**src/rtl/sprite_blit_writer.sv**
```systemverilog
// sprite_blit_writer
//   Copies a W x H rectangle of palette indices from a combinational sprite
//   ROM into a framebuffer write port, one pixel per clock, raster order.
//   Pixels that land outside the FB_WIDTH x FB_HEIGHT framebuffer still take
//   their cycle but are not written.
//
//   Optional feature macro: BLIT_TRANSPARENCY_EN
//     defined   -> pixels whose ROM value equals TRANS_KEY are not written
//     undefined -> every in-bounds pixel is written
//
// Ports
//   Clk, Reset                 clock, synchronous active-high reset
//   cmd_valid / cmd_ready      command handshake (ready only while idle)
//   cmd_src_base               ROM address of sprite pixel (0,0), row stride = cmd_w
//   cmd_dst_x / cmd_dst_y      framebuffer position of sprite pixel (0,0)
//   cmd_w / cmd_h              sprite size in pixels
//   rom_addr / rom_data        sprite ROM read port (data valid same cycle)
//   fb_we / fb_addr / fb_data  registered framebuffer write port
//   busy                       high from the cycle after accept through DONE
//   done                       one-cycle completion pulse
module sprite_blit_writer #(
  parameter int                ADDR_W    = 19,
  parameter int                PIX_W     = 5,
  parameter int                FB_WIDTH  = 320,
  parameter int                FB_HEIGHT = 240,
  parameter logic [PIX_W-1:0]  TRANS_KEY = '0
) (
  input  logic              Clk,
  input  logic              Reset,
  input  logic              cmd_valid,
  output logic              cmd_ready,
  input  logic [ADDR_W-1:0] cmd_src_base,
  input  logic [9:0]        cmd_dst_x,
  input  logic [9:0]        cmd_dst_y,
  input  logic [9:0]        cmd_w,
  input  logic [9:0]        cmd_h,
  output logic [ADDR_W-1:0] rom_addr,
  input  logic [PIX_W-1:0]  rom_data,
  output logic              fb_we,
  output logic [ADDR_W-1:0] fb_addr,
  output logic [PIX_W-1:0]  fb_data,
  output logic              busy,
  output logic              done
);

`ifdef BLIT_TRANSPARENCY_EN
  localparam bit SKIP_KEY = 1'b1;
`else
  localparam bit SKIP_KEY = 1'b0;
`endif

  localparam logic [10:0]       FB_W11 = 11'(FB_WIDTH);
  localparam logic [10:0]       FB_H11 = 11'(FB_HEIGHT);
  localparam logic [ADDR_W-1:0] FB_W_A = ADDR_W'(FB_WIDTH);
  localparam logic [ADDR_W-1:0] ONE_A  = ADDR_W'(1);

  typedef enum logic [1:0] {
    S_IDLE,
    S_RUN,
    S_DONE
  } state_t;

  state_t            state_q, state_d;
  logic [9:0]        w_q, w_d;
  logic [9:0]        h_q, h_d;
  logic [9:0]        dst_x_q, dst_x_d;
  logic [9:0]        dst_y_q, dst_y_d;
  logic [9:0]        col_q, col_d;
  logic [9:0]        row_q, row_d;
  logic [ADDR_W-1:0] rom_addr_q, rom_addr_d;
  logic [ADDR_W-1:0] pix_addr_q, pix_addr_d;   // fb address of the presented pixel
  logic              fb_we_q, fb_we_d;
  logic [ADDR_W-1:0] fb_addr_q, fb_addr_d;
  logic [PIX_W-1:0]  fb_data_q, fb_data_d;
  logic              busy_q, busy_d;
  logic              done_q, done_d;
  logic              cmd_ready_q, cmd_ready_d;

  logic [10:0]       x11, y11;
  logic              in_bounds, pix_skip, last_col, last_row;

  always_comb begin
    state_d     = state_q;
    w_d         = w_q;
    h_d         = h_q;
    dst_x_d     = dst_x_q;
    dst_y_d     = dst_y_q;
    col_d       = col_q;
    row_d       = row_q;
    rom_addr_d  = rom_addr_q;
    pix_addr_d  = pix_addr_q;
    fb_we_d     = 1'b0;
    fb_addr_d   = fb_addr_q;
    fb_data_d   = fb_data_q;

    // 11-bit sums so a destination near 1023 cannot wrap back on-screen
    x11       = {1'b0, dst_x_q} + {1'b0, col_q};
    y11       = {1'b0, dst_y_q} + {1'b0, row_q};
    in_bounds = (x11 < FB_W11) && (y11 < FB_H11);
    pix_skip  = SKIP_KEY && (rom_data == TRANS_KEY);
    last_col  = (col_q == w_q - 10'd1);
    last_row  = (row_q == h_q - 10'd1);

    case (state_q)
      S_IDLE: begin
        if (cmd_valid && cmd_ready_q) begin
          w_d        = cmd_w;
          h_d        = cmd_h;
          dst_x_d    = cmd_dst_x;
          dst_y_d    = cmd_dst_y;
          col_d      = '0;
          row_d      = '0;
          rom_addr_d = cmd_src_base;
          // Constant-coefficient product, evaluated once per command only
          pix_addr_d = ADDR_W'(cmd_dst_y) * FB_W_A + ADDR_W'(cmd_dst_x);
          state_d    = (cmd_w == 10'd0 || cmd_h == 10'd0) ? S_DONE : S_RUN;
        end
      end
      S_RUN: begin
        fb_we_d = in_bounds && !pix_skip;
        if (fb_we_d) begin
          fb_addr_d = pix_addr_q;
          fb_data_d = rom_data;
        end
        if (last_col && last_row) begin
          state_d = S_DONE;
        end else begin
          rom_addr_d = rom_addr_q + ONE_A;
          if (last_col) begin
            col_d      = '0;
            row_d      = row_q + 10'd1;
            pix_addr_d = pix_addr_q + FB_W_A - ADDR_W'(w_q) + ONE_A;
          end else begin
            col_d      = col_q + 10'd1;
            pix_addr_d = pix_addr_q + ONE_A;
          end
        end
      end
      S_DONE: begin
        state_d = S_IDLE;
      end
      default: begin
        state_d = S_IDLE;
      end
    endcase

    // Status outputs are registered from the next state so they line up
    // with the state they describe
    done_d      = (state_d == S_DONE);
    busy_d      = (state_d != S_IDLE);
    cmd_ready_d = (state_d == S_IDLE);
  end

  always_ff @(posedge Clk) begin
    if (Reset) begin
      state_q     <= S_IDLE;
      w_q         <= '0;
      h_q         <= '0;
      dst_x_q     <= '0;
      dst_y_q     <= '0;
      col_q       <= '0;
      row_q       <= '0;
      rom_addr_q  <= '0;
      pix_addr_q  <= '0;
      fb_we_q     <= 1'b0;
      fb_addr_q   <= '0;
      fb_data_q   <= '0;
      busy_q      <= 1'b0;
      done_q      <= 1'b0;
      cmd_ready_q <= 1'b0;
    end else begin
      state_q     <= state_d;
      w_q         <= w_d;
      h_q         <= h_d;
      dst_x_q     <= dst_x_d;
      dst_y_q     <= dst_y_d;
      col_q       <= col_d;
      row_q       <= row_d;
      rom_addr_q  <= rom_addr_d;
      pix_addr_q  <= pix_addr_d;
      fb_we_q     <= fb_we_d;
      fb_addr_q   <= fb_addr_d;
      fb_data_q   <= fb_data_d;
      busy_q      <= busy_d;
      done_q      <= done_d;
      cmd_ready_q <= cmd_ready_d;
    end
  end

  assign cmd_ready = cmd_ready_q;
  assign rom_addr  = rom_addr_q;
  assign fb_we     = fb_we_q;
  assign fb_addr   = fb_addr_q;
  assign fb_data   = fb_data_q;
  assign busy      = busy_q;
  assign done      = done_q;

endmodule

```
**config.mk**
```make
export PLATFORM = asap7
export DESIGN_NAME = sprite_blit_writer
export DESIGN_NICKNAME = d
export VERILOG_FILES = /design/src/rtl/sprite_blit_writer.sv
export SDC_FILE = /design/constraint.sdc
export NUM_CORES = 1
export LEC_CHECK = 0
export BUFFER_PORTS_ARGS = -buffer_cell BUFx2_ASAP7_75t_R
export CAP_MARGIN = 20
export CORE_ASPECT_RATIO = 1.1
export CORE_UTILIZATION = 35
export CORNER = TC
export DETAILED_ROUTE_END_ITERATION = 6
export GPL_TIMING_DRIVEN = 0
export SLEW_MARGIN = 5
export SYNTH_ARGS = -nofsm -noshare
export SYNTH_HDL_FRONTEND = slang
export SYNTH_SLANG_ARGS = --single-unit
export TNS_END_PERCENT = 20
```
**constraint.sdc**
```tcl
# times in ps, capacitances in fF
create_clock -name Clk -period 630 [get_ports Clk]
set_input_delay 126 -clock Clk [delete_from_list [all_inputs] [get_ports Clk]]
set_output_delay 126 -clock Clk [all_outputs]
set_load 2 [all_outputs]
```
==> out/qor.yml <==
placed_design:
  place_ws_ps: 86.19
  io_buffers: 107
  gp_congestion: 0.5778
  hpwl_mm: 3.168
hold_path:
  min_path_type: "reg -> reg"
synth:
  mappedNetlistArea_um2: 151.2
  synth_comb_area_leader: "compound AO/OA/AOI/OAI gates"
  synthTopCellsByArea: "DFFHQNx1, XNOR2x2, AO21x1, OA211x2, NAND2x1"
  synth_seq_cells: 127
  synth_top_flop_cell: "DFFHQNx1"
  netlist_instances: 1257
  synthArstFlopShare: 0
  synth_top_area_frac: 0.2449
  synth_compound_area_frac: 0.2838
  synth_xor_area_frac: 0.1103
  synth_cell_types: 39
  synth-seq-area-share: 0.2449
  synthAdderAreaFrac: 0.01938
  post_synth.cell_area_avg_um2: 0.1203
  synthesis.nets: 1330
  yosys_warnings: 1
  synth-simple-area-share: 0.2557
  yosysTopAreaCell: "DFFHQNx1"
status:
  status: "finished, final reports clean"
finish:
  multi_input_area_um2: 101.2
  register_area_um2: 37.03
  syn_to_final_growth_pct: 12.79
  drive_above_1_share: 0.4119
  fillers: 2196
  antenna_cells: 0
  final_nets: 1456
worst_setup_path:
  worst-path-buf-inv: 3
  cp_data_arrival_time_ps: 563
  path_cells: "BUFx2 > AND4x1 > XNOR2x2 > AO221x1 > NOR3x1 > AND5x1 > AOI21x1 > OR2x2 > BUFx2 > BUFx2 > AO21x1 > AOI21x1"
  crit_required_ps: 690
  crit_top_cell: "BUFx2"
  worst-path-max-fanout: 10
  cpPeakStageDelay_ps: 48
  cp-start-kind: "flip-flop"
  cp-end-kind: "flip-flop"
  critPathSlowestCell: "AND4x1"
  path_class: "reg -> reg"
  crit_family: "simple AND/OR/NAND/NOR gates"
route:
  ant_nets: 0
  drtIter0Drc: 245
  drt-vias-per-instance: 7.917
  firstDrtPassIters: 4
  drt-total-wl_mm: 4.073
  drc: 0
  num_vias: 12320
  post_drt_wl_per_cell_um: 2.618
cts:
  clock-sinks: 127
  clock_path_buffers: 2
  tritoncts: "done"
  path_clk_slew_ps: 12
  hold_buffers: 0
  ctsResizeCount: 0
  clock_latency_ps: 81
  cts_buffers: 17
  cts_htree_levels: 4
  cts_root_buf: "BUFx8"
  postCtsSetupBuffers: 0
sta:
  skew_ps: 8.171
  max_freq_mhz: 1987
  hold_violations: 0
  setup_viol: 0
  slew_headroom: 0.6877
  period_share: 0.7987
  slew_viol_final: 0
  final.min_clock_period_ps: 503.2
  tightest_slew_ps: 99.95
  setup_slack_ps: 126.8
  rsz0062_at_grt: "false"
  fin_tns_setup_ps: 0
global_routing:
  grtUsageTotal: 0.09353
  grt_pass1_vias: 11120
  m4_usage: 0.01921
  grt_max_degree: 17
  grt_pass1_wl_mm: 6.068
  use_m2: 0.2104
  grt_use_m3: 0.2028
  busiest_layer: "M2"
  grt_overflow_total: 0
power:
  power.density_mw_per_mm2: 5542
  ir_drop_mv: 2.353
  power_leakage_nw: 151.9
floorplanning:
  num_io_pins: 114
  die_area_um2: 519.3
  core-area_um2: 426.9
  rows: 80
  initial_core_util: 0.3542
  dieWidth_um: 21.82
  die_y_um: 23.80
flow_run:
  maxCapViolCount: 0
[registers in the layout (all words and copies together), names as in the netlist]
register	cells
fb_addr	19
state_q	2
dst_x_q	10
busy	1
fb_we	1
dst_y_q	10
w_q	10
pix_addr_q	19
h_q	10
fb_data	5
cmd_ready	1
col_q	10
rom_addr	19
row_q	10
[worst paths after layout]
path                            depth (start not counted)        from  slack (ps)            to
worst min register to register                          1  fb_data[0]          58    fb_data[0]
worst max register to register                         12      w_q[2]         127  rom_addr[17]
worst min-delay path                                    1  fb_data[0]          58    fb_data[0]
worst max-delay path                                   12      w_q[2]         127  rom_addr[17]
[layout make-up]
cell class,instances,area share
plain buffers,100,0.04385
clock buffers,29,0.03906
clock inverters,3,0.001282
inverters,126,0.03231
multi-input cells,904,0.5933
flip-flops and latches,127,0.2171
well taps,160,0.02735
repair buffers,107,0.04573
[cell families (layout without fill, tap and decap cells)]
family | Yosys count | in the layout
simple gates | 414 | 414
compound gates | 367 | 367
buf+inv | 226 | 365
flops | 127 | 127
xor+xnor | 104 | 104
fa+ha+maj | 19 | 19
[through the flow]
| stage | util | power [mW] | area [um^2] | instances | hold slack (ps) |
|---|---|---|---|---|---|
| 2_1_floorplan | - | 0.5647 | 151.2 | 1257 | 56.50 |
| 3_3_place_gp | 0.3834 | 0.6175 | 163.7 | 1524 | 58.16 |
| 3_5_place_dp | 0.3834 | 0.6188 | 163.7 | 1524 | 57.90 |
| 4_1_cts | 0.3996 | 0.9452 | 170.6 | 1556 | 58.89 |
| 5_1_grt | 0.3996 | 0.9703 | 170.6 | 1556 | 60.53 |
| 6_report | 0.3996 | 0.9454 | 170.6 | 1556 | 58.17 |
[report_power, final]
part | internal [mW] | leakage, nW | switching [mW]
combinational | 0.161 | 113 | 0.166
clock | 0.216 | 10.3 | 0.114
sequential | 0.270 | 28.3 | 0.0183
total | 0.647 | 152 | 0.298
[synth_stat cells (4+ instances only)]
library cell / instances
AOI221x1: 4
OR4x1: 29
MAJx2: 13
AO22x1: 10
FAx1: 6
AND4x1: 18
XOR2x2: 33
OA21x2: 51
OR2x2: 33
OR3x1: 62
OR5x1: 11
OA22x2: 7
AOI21x1: 47
AOI211x1: 29
OAI21x1: 22
AOI22x1: 5
NOR2x1: 25
NAND2x1: 87
AO21x1: 96
OA211x2: 72
AND2x2: 46
AND3x1: 76
NOR3x1: 5
AO221x1: 5
DFFHQNx1: 127
BUFx2: 95
XNOR2x2: 71
INVx1: 126
NAND3x1: 10
AO32x1: 7
AND5x1: 12
[worst register-to-register path, stage delays in order (launching register included)]
cell and delay, ps:
DFFHQNx1 48, BUFx2 36, AND4x1 50, XNOR2x2 41, AO221x1 38, NOR3x1 19, AND5x1 46, AOI21x1 36
OR2x2 40, BUFx2 33, BUFx2 48, AO21x1 36, AOI21x1 13
[cell usage in the layout, fill, tap and decap left out, drive strengths merged, types with 25 or more instances in the layout]
cell type  count
AND2          46
INV          129
XNOR2         71
XOR2          33
DFFHQN       127
NOR2          25
AOI211        29
AND3          76
OA21          51
NAND2         87
OA211         72
OR4           29
AOI21         47
OR3           62
BUF          236
AO21          96
OR2           33
[routing by layer]
layer	routed length [um]	vias up
M1	-	4663
M2	1605	6844
M3	2078	698
M4	286	114
M5	103	0
M6	0	0
M7	0	-
(Power assumes the default switching activity.)
